File: config.mk
export PLATFORM = asap7
export DESIGN_NAME = simd_sub_pipe
export DESIGN_NICKNAME = d
export VERILOG_FILES = /design/src/rtl/simd_sub_pipe.sv
export SDC_FILE = /design/constraint.sdc
export NUM_CORES = 1
export LEC_CHECK = 0
export ABC_AREA = 1
export BUFFER_PORTS_ARGS = -buffer_cell BUFx3_ASAP7_75t_R
export CELL_PAD_IN_SITES_DETAIL_PLACEMENT = 1
export CELL_PAD_IN_SITES_GLOBAL_PLACEMENT = 2
export CORE_UTILIZATION = 38
export CORNER = TC
export DETAILED_ROUTE_END_ITERATION = 12
export GPL_TIMING_DRIVEN = 1
export PLACE_DENSITY_LB_ADDON = 0.1
export SLEW_MARGIN = 5
export SYNTH_ARGS = -nofsm -noshare
export SYNTH_HDL_FRONTEND = slang
export SYNTH_SLANG_ARGS = --single-unit
File: constraint.sdc
# times in ps, capacitances in fF
create_clock -name clk -period 426 [get_ports clk]
set_clock_uncertainty 20 [all_clocks]
set_input_delay 85.2 -clock clk [delete_from_list [all_inputs] [get_ports clk]]
set_output_delay 85.2 -clock clk [all_outputs]
set_load 3 [all_outputs]
File: src/rtl/simd_sub_pipe.sv
// Two-stage pipelined SIMD subtractor (a - b - bin per lane, lanes 4x8 / 2x16 / 1x32).
// Optional macro SIMD_SUB_SAT_EN: lanes that borrow out saturate to zero.
module simd_sub_pipe #(
    parameter int W = 32,
    localparam int NCH = W / 8
) (
    input  logic           clk,
    input  logic           rst_n,
    input  logic           in_valid,
    output logic           in_ready,
    input  logic [W-1:0]   a,
    input  logic [W-1:0]   b,
    input  logic           bin,
    input  logic [1:0]     mode,
    output logic           out_valid,
    input  logic           out_ready,
    output logic [W-1:0]   result,
    output logic [NCH-1:0] borrow
);

    logic                  s2_adv;
    logic                  s1_adv;
    logic                  accept;

    logic                  s1_valid_q, s1_valid_d;
    logic [NCH-1:0][8:0]   s1_d0_q, s1_d0_d;
    logic [NCH-1:0][8:0]   s1_d1_q, s1_d1_d;
    logic [1:0]            s1_mode_q, s1_mode_d;
    logic                  s1_bin_q, s1_bin_d;

    logic                  s2_valid_q, s2_valid_d;
    logic [W-1:0]          s2_result_q, s2_result_d;
    logic [NCH-1:0]        s2_borrow_q, s2_borrow_d;

    logic                  is8;
    logic                  is16;
    logic                  chain;
    logic [8:0]            sel;
    logic [NCH-1:0]        lane_lsb;
    logic [NCH-1:0]        lane_top;
    logic [NCH-1:0]        bout;
    logic [W-1:0]          diff;
    logic [NCH-1:0]        bor_vis;
`ifdef SIMD_SUB_SAT_EN
    int                    sat_top;
`endif

    // Stage-wise flow control: a stage may load when it is empty or its consumer moves.
    always_comb begin
        s2_adv   = !s2_valid_q || out_ready;
        s1_adv   = !s1_valid_q || s2_adv;
        in_ready = s1_adv && rst_n;
        accept   = in_valid && in_ready;
    end

    always_comb begin
        s1_valid_d = s1_valid_q;
        s1_d0_d    = s1_d0_q;
        s1_d1_d    = s1_d1_q;
        s1_mode_d  = s1_mode_q;
        s1_bin_d   = s1_bin_q;
        if (s1_adv) begin
            s1_valid_d = accept;
        end
        if (accept) begin
            for (int i = 0; i < NCH; i++) begin
                s1_d0_d[i] = {1'b0, a[8*i +: 8]} - {1'b0, b[8*i +: 8]};
                s1_d1_d[i] = s1_d0_d[i] - 9'd1;
            end
            s1_mode_d = mode;
            s1_bin_d  = bin;
        end
    end

    // Borrow ripple across chunks; lane LSB chunks restart the chain from bin.
    always_comb begin
        is8      = (s1_mode_q == 2'b00);
        is16     = (s1_mode_q == 2'b01);
        chain    = s1_bin_q;
        sel      = '0;
        lane_lsb = '0;
        lane_top = '0;
        bout     = '0;
        diff     = '0;
        for (int i = 0; i < NCH; i++) begin
            lane_lsb[i] = is8 || (is16 && (i % 2 == 0)) || (i == 0);
            lane_top[i] = is8 || (is16 && (i % 2 == 1)) || (i == NCH - 1);
            if (lane_lsb[i]) begin
                chain = s1_bin_q;
            end
            sel            = chain ? s1_d1_q[i] : s1_d0_q[i];
            diff[8*i +: 8] = sel[7:0];
            bout[i]        = sel[8];
            chain          = sel[8];
        end
        bor_vis = bout & lane_top;
`ifdef SIMD_SUB_SAT_EN
        sat_top = 0;
        for (int i = 0; i < NCH; i++) begin
            sat_top = is8 ? i : (is16 ? (i | 1) : NCH - 1);
            if (bout[sat_top]) begin
                diff[8*i +: 8] = '0;
            end
        end
`endif
    end

    always_comb begin
        s2_valid_d  = s2_valid_q;
        s2_result_d = s2_result_q;
        s2_borrow_d = s2_borrow_q;
        if (s2_adv) begin
            s2_valid_d = s1_valid_q;
            if (s1_valid_q) begin
                s2_result_d = diff;
                s2_borrow_d = bor_vis;
            end
        end
    end

    always_ff @(posedge clk) begin
        if (!rst_n) begin
            s1_valid_q  <= 1'b0;
            s1_d0_q     <= '0;
            s1_d1_q     <= '0;
            s1_mode_q   <= 2'b00;
            s1_bin_q    <= 1'b0;
            s2_valid_q  <= 1'b0;
            s2_result_q <= '0;
            s2_borrow_q <= '0;
        end else begin
            s1_valid_q  <= s1_valid_d;
            s1_d0_q     <= s1_d0_d;
            s1_d1_q     <= s1_d1_d;
            s1_mode_q   <= s1_mode_d;
            s1_bin_q    <= s1_bin_d;
            s2_valid_q  <= s2_valid_d;
            s2_result_q <= s2_result_d;
            s2_borrow_q <= s2_borrow_d;
        end
    end

    assign out_valid = s2_valid_q;
    assign result    = s2_result_q;
    assign borrow    = s2_borrow_q;

endmodule

Word-level counts from Yosys, hierarchy flattened
Cells that the tools add are included.
- $add $sub $neg: 8
- equality and inequality tests: 1
- multiplexer cells: 7
- bitwise operators: 1
- reductions and logical operators: 9
- operator list (cell ; number):
    two-way mux 9 bit ; 4
    subtractor 8 x 8 -> 9 bit ; 4
    subtractor 9 x 1 -> 9 bit, second input constant ; 4
    bitwise AND 4 bit ; 1
    logical OR 1 bit ; 3
    two-way mux 1 bit ; 3
    == test 2 x 1 -> 1 bit, second input constant ; 1
    logical AND 1 bit ; 2
    zero test 1 bit ; 2
    zero test 2 bit ; 1
    AND reduction 2 bit ; 1
- register bits after elaboration: 113
- input port bits: 71
- output and inout port bits: 38
- logic and storage cells: 40

Longest topological paths before layout
Gate-level depths: netlist (run 1).
- depth after elaboration: 8
- gate-level depth with buffers: 13
- depth with buffers taken out: 13

Worst setup path after synthesis (run 1)
No wires, ideal clock.
- kind: input port to flip-flop
- start: input port b[25]
- end: register s1_d1_q[34] in the netlist's numbering
- library setup time: 20.5 ps
- arrival: 325.2 ps
- data required time: 385.5 ps
- setup slack: 60.3 ps
- cell stages on the path: 12
- buffers on the path: 0
- cell sequence: INVx1 FAx1 MAJx2 OAI21x1 XOR2x2 INVx1 NAND3x1 NOR2x1 INVx1 NOR3x1 OAI21x1 NAND2x1
- longest elaborated chain between the ends: 2
- ends and longest elaborated chain (what ; line ; source):
    start: declaration ; 12 ; input logic [W-1:0] b,
    subtractor 8 x 8 -> 9 bit ; 67 ; s1_d0_d[i] = {1'b0, a[8*i +: 8]} - {1'b0, b[8*i +: 8]};
    subtractor 9 x 1 -> 9 bit ; 68 ; s1_d1_d[i] = s1_d0_d[i] - 9'd1;
    end signal: assignment ; 125 ; s1_d1_q <= '0;
    end signal: assignment ; 134 ; s1_d1_q <= s1_d1_d;
    end: declaration ; 27 ; logic [NCH-1:0][8:0] s1_d1_q, s1_d1_d;
No other way between the ends.
A chain may end at the register's enable or synchronous reset.

Final worst setup path (run 1)
- start: register s1_bin_q
- end: register s2_result_q[29] (netlist: result[29])
- longest elaborated chain between the ends: 7
- ends and longest elaborated chain (what ; line ; source):
    start: declaration ; 29 ; logic s1_bin_q, s1_bin_d;
    start signal: assignment ; 136 ; s1_bin_q <= s1_bin_d;
    two-way mux 9 bit ; 91 ; sel = chain ? s1_d1_q[i] : s1_d0_q[i];
    two-way mux 1 bit ; 88 ; if (lane_lsb[i]) begin
    two-way mux 9 bit ; 91 ;
    two-way mux 1 bit ; 88 ;
    two-way mux 9 bit ; 91 ;
    two-way mux 1 bit * ; 88 ;
    two-way mux 9 bit * ; 91 ;
    end signal: assignment ; 138 ; s2_result_q <= s2_result_d;
    end: declaration ; 32 ; logic [W-1:0] s2_result_q, s2_result_d;
Every way passes the cells marked *; elsewhere a longest branch is shown, timed or not.

==> results of run 1 <==
## worst min-delay path by stage
stage,from,endpoint,slack [ps],cells past startpoint
detailed placement,s1_d0_q[11],s1_d0_q[11],32,1
CTS,bin,s1_bin_q,5,2
finish,mode[0],s1_mode_q[0],7,2
floorplan,s1_d0_q[20],s1_d0_q[20],29,1
global route,mode[0],s1_mode_q[0],1,2
global placement,s1_d0_q[11],s1_d0_q[11],31,1
## flip-flops by register name (all words and copies together) (netlist names)
register / count
result: 32
s1_d0_q: 36
borrow: 4
s1_mode_q: 2
s1_bin_q: 1
s1_valid_q: 1
s1_d1_q: 36
out_valid: 1
## critical path, cell delays in order (launching register included)
cell,delay [ps]
DFFHQNx1,88
INVx5,28
NOR2x1,17
OAI21x1,17
AOI21x1,20
INVx1,16
AOI21x1,25
OAI21x1,19
AOI21x1,65
NOR3x1,33
OAI21x1,18
AOI21x1,11
## placed cells by master (no fill, tap or decap), types with 24 or more instances in the layout
cell	netlist	layout
INVx1	140	138
BUFx3	7	119
DFFHQNx1	113	113
NOR2x1	84	84
NAND2x1	72	72
AOI21x1	55	55
AO21x1	44	44
XOR2x2	44	44
OA21x2	38	38
XNOR2x2	28	28
OAI21x1	26	26
OA211x2	24	24
OAI22x1	24	24
## per-layer routing
| layer | track usage [%] | vias to the layer above | routed length (microns) |
|---|---|---|---|
| M1 | - | 2887 | - |
| M2 | 17.4 | 3810 | 864 |
| M3 | 15.4 | 241 | 1020 |
| M4 | 2.21 | 70 | 124 |
| M5 | 2.37 | 0 | 73 |
| M6 | 0 | 0 | 0 |
| M7 | 0 | - | 0 |
## cells by family (layout without fill, tap and decap cells)
| family | Yosys count | after routing |
|---|---|---|
| buffers and inverters | 180 | 300 |
| AO/OA/AOI/OAI | 234 | 234 |
| AND/OR/NAND/NOR | 221 | 221 |
| XOR/XNOR | 72 | 72 |
| adder cells (fa/ha/maj) | 7 | 7 |
| flip-flops | 113 | 113 |
## area by class of cell
| cell class | instances | area (sq um) | area share [%] |
|---|---|---|---|
| well taps | 120 | 3.50 | 2.91 |
| clock inverters | 3 | 0.248 | 0.206 |
| multi-input cells | 534 | 60.2 | 50.1 |
| flip-flops and latches | 113 | 33.0 | 27.4 |
| clock buffers | 29 | 5.76 | 4.79 |
| inverters | 145 | 6.50 | 5.41 |
| repair buffers | 123 | 11.0 | 9.15 |
## where the power goes
group / switching (mW) / internal [mW] / total, mW
registers: 0.0216 / 0.361 / 0.383
logic: 0.145 / 0.133 / 0.278
clock network: 0.136 / 0.280 / 0.415
## per-stage QoR
stage                     hold WS (ps)  total power, mW  std cells  setup slack (ps)  utilization [%]
after detailed placement          31.8            0.673       1035              26.8             43.1
after CTS                         4.75             1.08       1067              32.7             45.3
after floorplan                   28.7            0.619        827              60.3                -
after global placement            31.0            0.670       1035              32.5             43.1
after global routing              1.23             1.11       1067              12.5             45.3
final                             7.01             1.08       1067              32.8             45.3
==> impl_metrics.csv, run 1 <==
group,metric,value,unit
outcome,outcome,"complete, no violations",
timing,period_share,92.3,%
synth,yosysWarnings,1,
synth,synthCells,827,
cells_and_area,area_growth,17.1,%
routing,viasPerCell,6.57,
clocking,root_buffer,"BUFx4",
cells_and_area,design_area,120,sq um
worst_setup_path,worstSetupPathType,"flip-flop to flip-flop",
place,placed_area,114,sq um
synth,ys_seq_area_share,32.1,%
die,rows,60,
synth,synthAdderAreaFrac,1.18,%
grt,globalRouteTotalUtil,7.66,%
worst_setup_path,rrSetupSlack,33,ps
synth,synth_most_common_cell,"INVx1",
synth,synth_top_area_share,32.1,%
worst_setup_path,reg2reg_depth,11,
timing,finalCriticalPeriod,393,ps
timing,finalHoldViolCount,0,
cells_and_area,final_layout_size_suffix_gt1_share,34.1,%
synth,synthDistinctLibCells,35,
clocking,numCtsBuffers,17,
flow_run,maxCapViolCount,0,
worst_setup_path,startpoint,"s1_bin_q",
synth,synth_compound_area_share,25.8,%
power_and_ir_drop,leakage,100,nW
power_and_ir_drop,power_density,8960,nW/um^2
clocking,clkSinkCount,113,
worst_setup_path,cp.arrival,444,ps
die,fp.dieH,18.4,microns
synth,yosys-top-cells-area,"DFFHQNx1 (32%), NOR2x1 (7.2%), XOR2x2 (6.9%)",
min_path,hold_path.class,"primary input to flip-flop",
clocking,post_cts_resized,0,
clocking,ctsHoldBuffers,0,
place,hpwl,1.59,mm
worst_setup_path,cp_data_required_time,477,ps
worst_setup_path,crit_fanout,9,
clocking,htree_levels,4,
clocking,cts_tree,"built",
routing,dr.pass1.iters,3,
timing,setup_tns,0,ps
routing,drtIter0Drc,82,
clocking,clk_latency,82,ps
synth,synth_comb_area_leader,"compound AO/OA/AOI/OAI gates",
worst_setup_path,timing.rr.end,"result[29]",
clocking,postCtsSetupBuffers,0,
die,chipWidth,18.4,microns
cells_and_area,n_antenna_cell,0,
synth,syn_nets,902,
routing,num_vias,7008,
synth,ys_ff_latch,113,
clocking,cts.clk_slew.worst_paths,14,ps
synth,synthFlopType,"DFFHQNx1",
cells_and_area,fillerInstances,1748,
clocking,cts_buffer_depth,2,
timing,rsz0062_at_grt,"no",
cells_and_area,nets,1009,
timing,maxSlewViolCount,0,
timing,max_slew.worst_pin.slew,141,ps
die,initial_core_util,38.7,%
routing,ant_nets,0,
timing,finalSetupViolations,0,
synth,synthSimpleGateAreaFrac,20.4,%
synth,synth_area,103,sq um
worst_setup_path,cp-end-kind,"flip-flop",
synth,synth_xor_area_share,11.3,%
die,core,265,sq um
worst_setup_path,crit_end,"result[29]",
grt,grt_pass1_wl,3.43,mm
die,fp.dieArea,340,sq um
place,portBuffers,108,
power_and_ir_drop,peakVddDrop,4.27,mV
synth,synth_area_leader_cell,"DFFHQNx1",
routing,postRouteWirelength,2.08,mm
synth,yosys-top-cells-count,"INVx1 (140), DFFHQNx1 (113), NOR2x1 (84)",
routing,wl_per_cell,1.95,microns
place,gp_congestion,0.518,
routing,drc,0,
worst_setup_path,r2r_start,"s1_bin_q",
worst_setup_path,startpoint_type,"flip-flop",
die,io_pins,109,
grt,overflow,0,
grt,grt_pass1_vias,7175,
timing,slew_headroom,56.0,%
synth,async_flop_share,0,%
synth,synth_area_per_cell,0.124,sq um
timing,max_freq,2540,MHz
grt,grt_max_degree,38,
No activity file was read; power rests on OpenSTA's default activity.
==> run 2, diff against run 1 <==
==> constraint.sdc (replaced) <==
# times in ps, capacitances in fF
create_clock -name clk -period 426 [get_ports clk]
set_clock_uncertainty 20 [all_clocks]
set_input_delay 63.9 -clock clk [delete_from_list [all_inputs] [get_ports clk]]
set_output_delay 63.9 -clock clk [all_outputs]
set_load 3 [all_outputs]
==> impl_metrics.csv, run 2 (synthesized netlist as in run 1, its figures left out) <==
group,metric,value,unit
clocking,clk_latency,83,ps
routing,drc,0,
routing,drtIter0Drc,99,
clocking,root_buffer,"BUFx4",
cells_and_area,design_area,120,sq um
cells_and_area,n_antenna_cell,0,
cells_and_area,stdcell_count,1075,
routing,num_vias,6984,
grt,globalRouteTotalUtil,7.68,%
flow_run,maxCapViolCount,0,
routing,dr.pass1.iters,3,
worst_setup_path,crit_fanout,9,
die,fp.dieH,18.4,microns
power_and_ir_drop,leakage,100,nW
power_and_ir_drop,power_density,8850,nW/um^2
grt,grt_max_degree,39,
timing,finalCriticalPeriod,392,ps
outcome,outcome,"complete, no violations",
cells_and_area,area_growth,17.4,%
worst_setup_path,cp_data_required_time,478,ps
die,rows,60,
die,chipWidth,18.4,microns
die,io_pins,109,
clocking,clkSinkCount,113,
clocking,cts_buffer_depth,2,
clocking,htree_levels,4,
worst_setup_path,cp.arrival,444,ps
timing,slew_headroom,48.9,%
clocking,postCtsSetupBuffers,0,
grt,overflow,0,
routing,wl_per_cell,1.96,microns
routing,postRouteWirelength,2.11,mm
cells_and_area,final_cell_mix,"INVx1 (138), BUFx3 (119), DFFHQNx1 (113)",
power_and_ir_drop,fin_total_pwr,1.07,mW
die,fp.dieArea,340,sq um
power_and_ir_drop,peakVddDrop,3.12,mV
grt,grt_pass1_vias,7379,
place,placed_area,114,sq um
place,dp_cells,1033,
clocking,cts_tree,"built",
cells_and_area,final_common_cell,"INVx1",
timing,finalHoldViolCount,0,
clocking,post_cts_resized,0,
die,core,265,sq um
grt,grt_pass1_wl,3.44,mm
clocking,cts.clk_slew.worst_paths,13,ps
worst_setup_path,startpoint_type,"flip-flop",
min_path,hold_path.class,"primary input to flip-flop",
clocking,ctsHoldBuffers,8,
timing,fin_ws,34.2,ps
timing,rsz0062_at_grt,"no",
place,post-place-ws,39.7,ps
timing,max_freq,2550,MHz
cells_and_area,nets,1017,
timing,finalSetupViolations,0,
place,gp_congestion,0.527,
clocking,numCtsBuffers,17,
routing,viasPerCell,6.50,
worst_setup_path,cp-end-kind,"flip-flop",
timing,maxSlewViolCount,0,
place,portBuffers,108,
timing,setup_tns,0,ps
die,initial_core_util,38.7,%
cells_and_area,final_layout_size_suffix_gt1_share,34.7,%
timing,period_share,92.0,%
worst_setup_path,worstSetupPathType,"flip-flop to flip-flop",
place,hpwl,1.59,mm
routing,ant_nets,0,
timing,max_slew.worst_pin.slew,164,ps
==> run 2: cell count changes in the layout (fill, tap and decap cells not counted), sizes merged <==
cell / before / now
INV: 148 / 149
BUF: 152 / 159
==> run 2: routing by layer <==
layer	GRT usage [%]	up-vias	wire length, microns
M1	-	2903	-
M2	16.9	3794	873
M3	15.9	210	1040
M4	2.18	77	107
M5	2.47	0	83
M6	0	0	0
M7	0	-	0
==> run 2: worst paths after layout <==
path	to	start	cells past startpoint	slack [ps]
max reg2reg	result[24]	s1_bin_q	11	34
min reg2reg	s1_d0_q[20]	s1_d0_q[20]	1	31
max	result[24]	s1_bin_q	11	34
min	s1_d1_q[8]	a[7]	4	3
==> run 2: layout make-up <==
type / count / area [sq um]
clock buffers: 28 / 5.51
repair buffers: 131 / 11.5
clock inverters: 4 / 0.321
inverters: 145 / 6.50
well taps: 120 / 3.50
flip-flops and latches: 113 / 33.0
multi-input cells: 534 / 60.2
fillers: 1768 / 145
==> run 2: worst max-delay path, stage by stage, from the launching register on <==
cell	delay, ps
DFFHQNx1	88
INVx5	28
NOR2x1	17
OAI21x1	17
AOI21x1	21
INVx1	16
AOI21x1	25
OAI21x1	19
AOI21x1	64
NOR3x1	30
OAI21x1	18
AOI21x1	11
==> run 2: metrics by stage <==
step | utilization [%] | hold WS (ps)
after CTS | 45.4 | 1.06
after global placement | 43.0 | 31.0
after floorplan | - | 28.7
after global routing | 45.4 | 0.363
final | 45.4 | 3.32
after detailed placement | 43.0 | 31.6
==> run 2: power by group <==
group	total (mW)	internal [mW]	switching, mW
clock	0.404	0.269	0.135
combinational	0.280	0.134	0.146
sequential	0.383	0.361	0.0216
total	1.07	0.764	0.302
==> run 3, diff against run 2 <==
--- a/config.mk
+++ b/config.mk
@@ -13,7 +13,7 @@
 export CORNER = TC
 export DETAILED_ROUTE_END_ITERATION = 12
 export GPL_TIMING_DRIVEN = 1
-export PLACE_DENSITY_LB_ADDON = 0.1
+export PLACE_DENSITY = 0.9
 export SLEW_MARGIN = 5
 export SYNTH_ARGS = -nofsm -noshare
 export SYNTH_HDL_FRONTEND = slang
==> impl_metrics.csv, run 3 (synthesized netlist as in run 1, its figures left out) <==
group,metric,value,unit
outcome,outcome,"complete, no violations",
worst_setup_path,crit_path_frequent_cell,"AOI21x1",
routing,ant_nets,0,
min_path,hold_path.class,"primary input to flip-flop",
routing,viasPerCell,6.48,
clocking,clkSinkCount,113,
worst_setup_path,r2r_start,"s1_bin_q",
clocking,htree_levels,4,
clocking,postCtsSetupBuffers,0,
worst_setup_path,reg2reg_depth,11,
timing,finalHoldViolCount,0,
grt,overflow,0,
min_path,hp-start,"a[7]",
timing,maxSlewViolCount,0,
grt,grt_max_degree,38,
worst_setup_path,crit_fanout,9,
timing,period_share,92.3,%
cells_and_area,fillerInstances,1715,
die,core,265,sq um
grt,globalRouteTotalUtil,7.44,%
cells_and_area,final_cell_mix,"INVx1 (138), BUFx3 (120), DFFHQNx1 (113)",
grt,grt_pass1_vias,6933,
routing,postRouteWirelength,2.02,mm
cells_and_area,nets,1015,
timing,finalCriticalPeriod,393,ps
min_path,hold-path-endpoint,"s1_d1_q[8]",
timing,slew_headroom,56.1,%
worst_setup_path,cp.arrival,444,ps
worst_setup_path,startpoint_type,"flip-flop",
cells_and_area,final_common_cell,"INVx1",
routing,drc,0,
worst_setup_path,timing.rr.end,"result[29]",
power_and_ir_drop,leakage,99.0,nW
worst_setup_path,worstSetupPathType,"flip-flop to flip-flop",
worst_setup_path,rrSetupSlack,33,ps
power_and_ir_drop,power_density,8580,nW/um^2
timing,setup_tns,0,ps
cells_and_area,n_antenna_cell,0,
clocking,cts.clk_slew.worst_paths,13,ps
cells_and_area,fin_util,45.2,%
timing,max_freq,2540,MHz
place,portBuffers,108,
power_and_ir_drop,fin_total_pwr,1.03,mW
grt,grt_pass1_wl,3.32,mm
die,fp.dieH,18.4,microns
worst_setup_path,crit_chain,"INVx5 > NOR2x1 > OAI21x1 > AOI21x1 > INVx1 > AOI21x1 > OAI21x1 > AOI21x1 > NOR3x1 > OAI21x1 > AOI21x1",
min_path,hold_path_depth,4,
place,post-place-ws,42.7,ps
cells_and_area,final_layout_size_suffix_gt1_share,34.4,%
place,hpwl,1.52,mm
timing,finalSetupViolations,0,
power_and_ir_drop,peakVddDrop,2.89,mV
clocking,cts_tree,"built",
worst_setup_path,cpMaxStageDelayCell,"DFFHQNx1",
clocking,numCtsBuffers,17,
worst_setup_path,cp_data_required_time,477,ps
die,rows,60,
die,chipWidth,18.4,microns
die,fp.dieArea,340,sq um
timing,max_slew.worst_pin.slew,140,ps
routing,num_vias,6936,
worst_setup_path,critical-path-max-stage-delay,88,ps
clocking,root_buffer,"BUFx4",
clocking,clk_latency,82,ps
routing,dr.pass1.iters,3,
timing,fin_ws,32.8,ps
flow_run,maxCapViolCount,0,
routing,wl_per_cell,1.88,microns
die,initial_core_util,38.7,%
die,io_pins,109,
timing,rsz0062_at_grt,"no",
clocking,cts_buffer_depth,2,
routing,drtIter0Drc,87,
timing,whs,4.01,ps
cells_and_area,area_growth,16.6,%
worst_setup_path,cp-end-kind,"flip-flop",
place,gp_congestion,0.548,
-- run 3: changes by cell type in the layout (fill, tap and decap cells not counted) --
cell | previous run | this run
BUFx10 | 21 | 22
INVx5 | 2 | 1
INVx3 | 4 | 2
BUFx3 | 119 | 120
BUFx24 | 2 | 0
BUFx2 | 13 | 9
BUFx4f | 2 | 5
-- run 3: report_power, final --
group / leakage, nW / switching, mW / internal, mW
Clock: 7.46 / 0.127 / 0.239
Combinational: 66.1 / 0.144 / 0.134
Sequential: 25.5 / 0.0214 / 0.361
Total: 99.0 / 0.292 / 0.734
-- run 3: routing by layer --
layer  part of all wire (%)  track usage [%]  wire length, microns  up-vias
M1                        -                -                     -     2897
M3                       48             14.7                   968      235
M7                        0                0                     0        -
M4                      6.8             2.48                   137       66
M6                        0                0                     0        0
M2                       42             16.7                   838     3738
M5                      3.7             2.53                    74        0
-- run 3: cell type report --
cell class | instances | area [sq um] | area share [%]
Tap cell | 120 | 3.50 | 2.92
Timing Repair Buffer | 129 | 11.4 | 9.49
Sequential cell | 113 | 33.0 | 27.5
Multi-Input combinational cell | 534 | 60.2 | 50.3
Inverter | 145 | 6.50 | 5.43
Clock buffer | 29 | 5.12 | 4.28
Clock inverter | 1 | 0.0729 | 0.0609
-- run 3: critical path: cells and delay by family (launching register included) --
family                 cells  cell delay, ps
AOI/OAI and AO/OA          7             175
buffers and inverters      2              44
and+or+nand+nor            2              50
DFF                        1              88
-- run 3: timing repair --
item / CTS / global route
setup endpoints to repair: 0 / 0
hold buffers: 7 / 0
resized for setup: 0 / 0
hold endpoints to repair: 8 / 0
-- run 3: worst max path at each step --
stage,start,endpoint,cells past startpoint
2_1_floorplan,b[25],s1_d1_q[34],12
3_3_place_gp,s1_bin_q,result[28],11
3_5_place_dp,s1_bin_q,result[24],11
4_1_cts,s1_bin_q,result[29],11
5_1_grt,s1_bin_q,result[29],11
6_report,s1_bin_q,result[29],11
-- run 3: metrics by stage --
| stage | cells | instance area (sq um) |
|---|---|---|
| detailed placement | 1034 | 114 |
| global placement | 1034 | 114 |
| global route | 1071 | 120 |
| finish | 1071 | 120 |
| floorplan | 827 | 103 |
| CTS | 1071 | 120 |
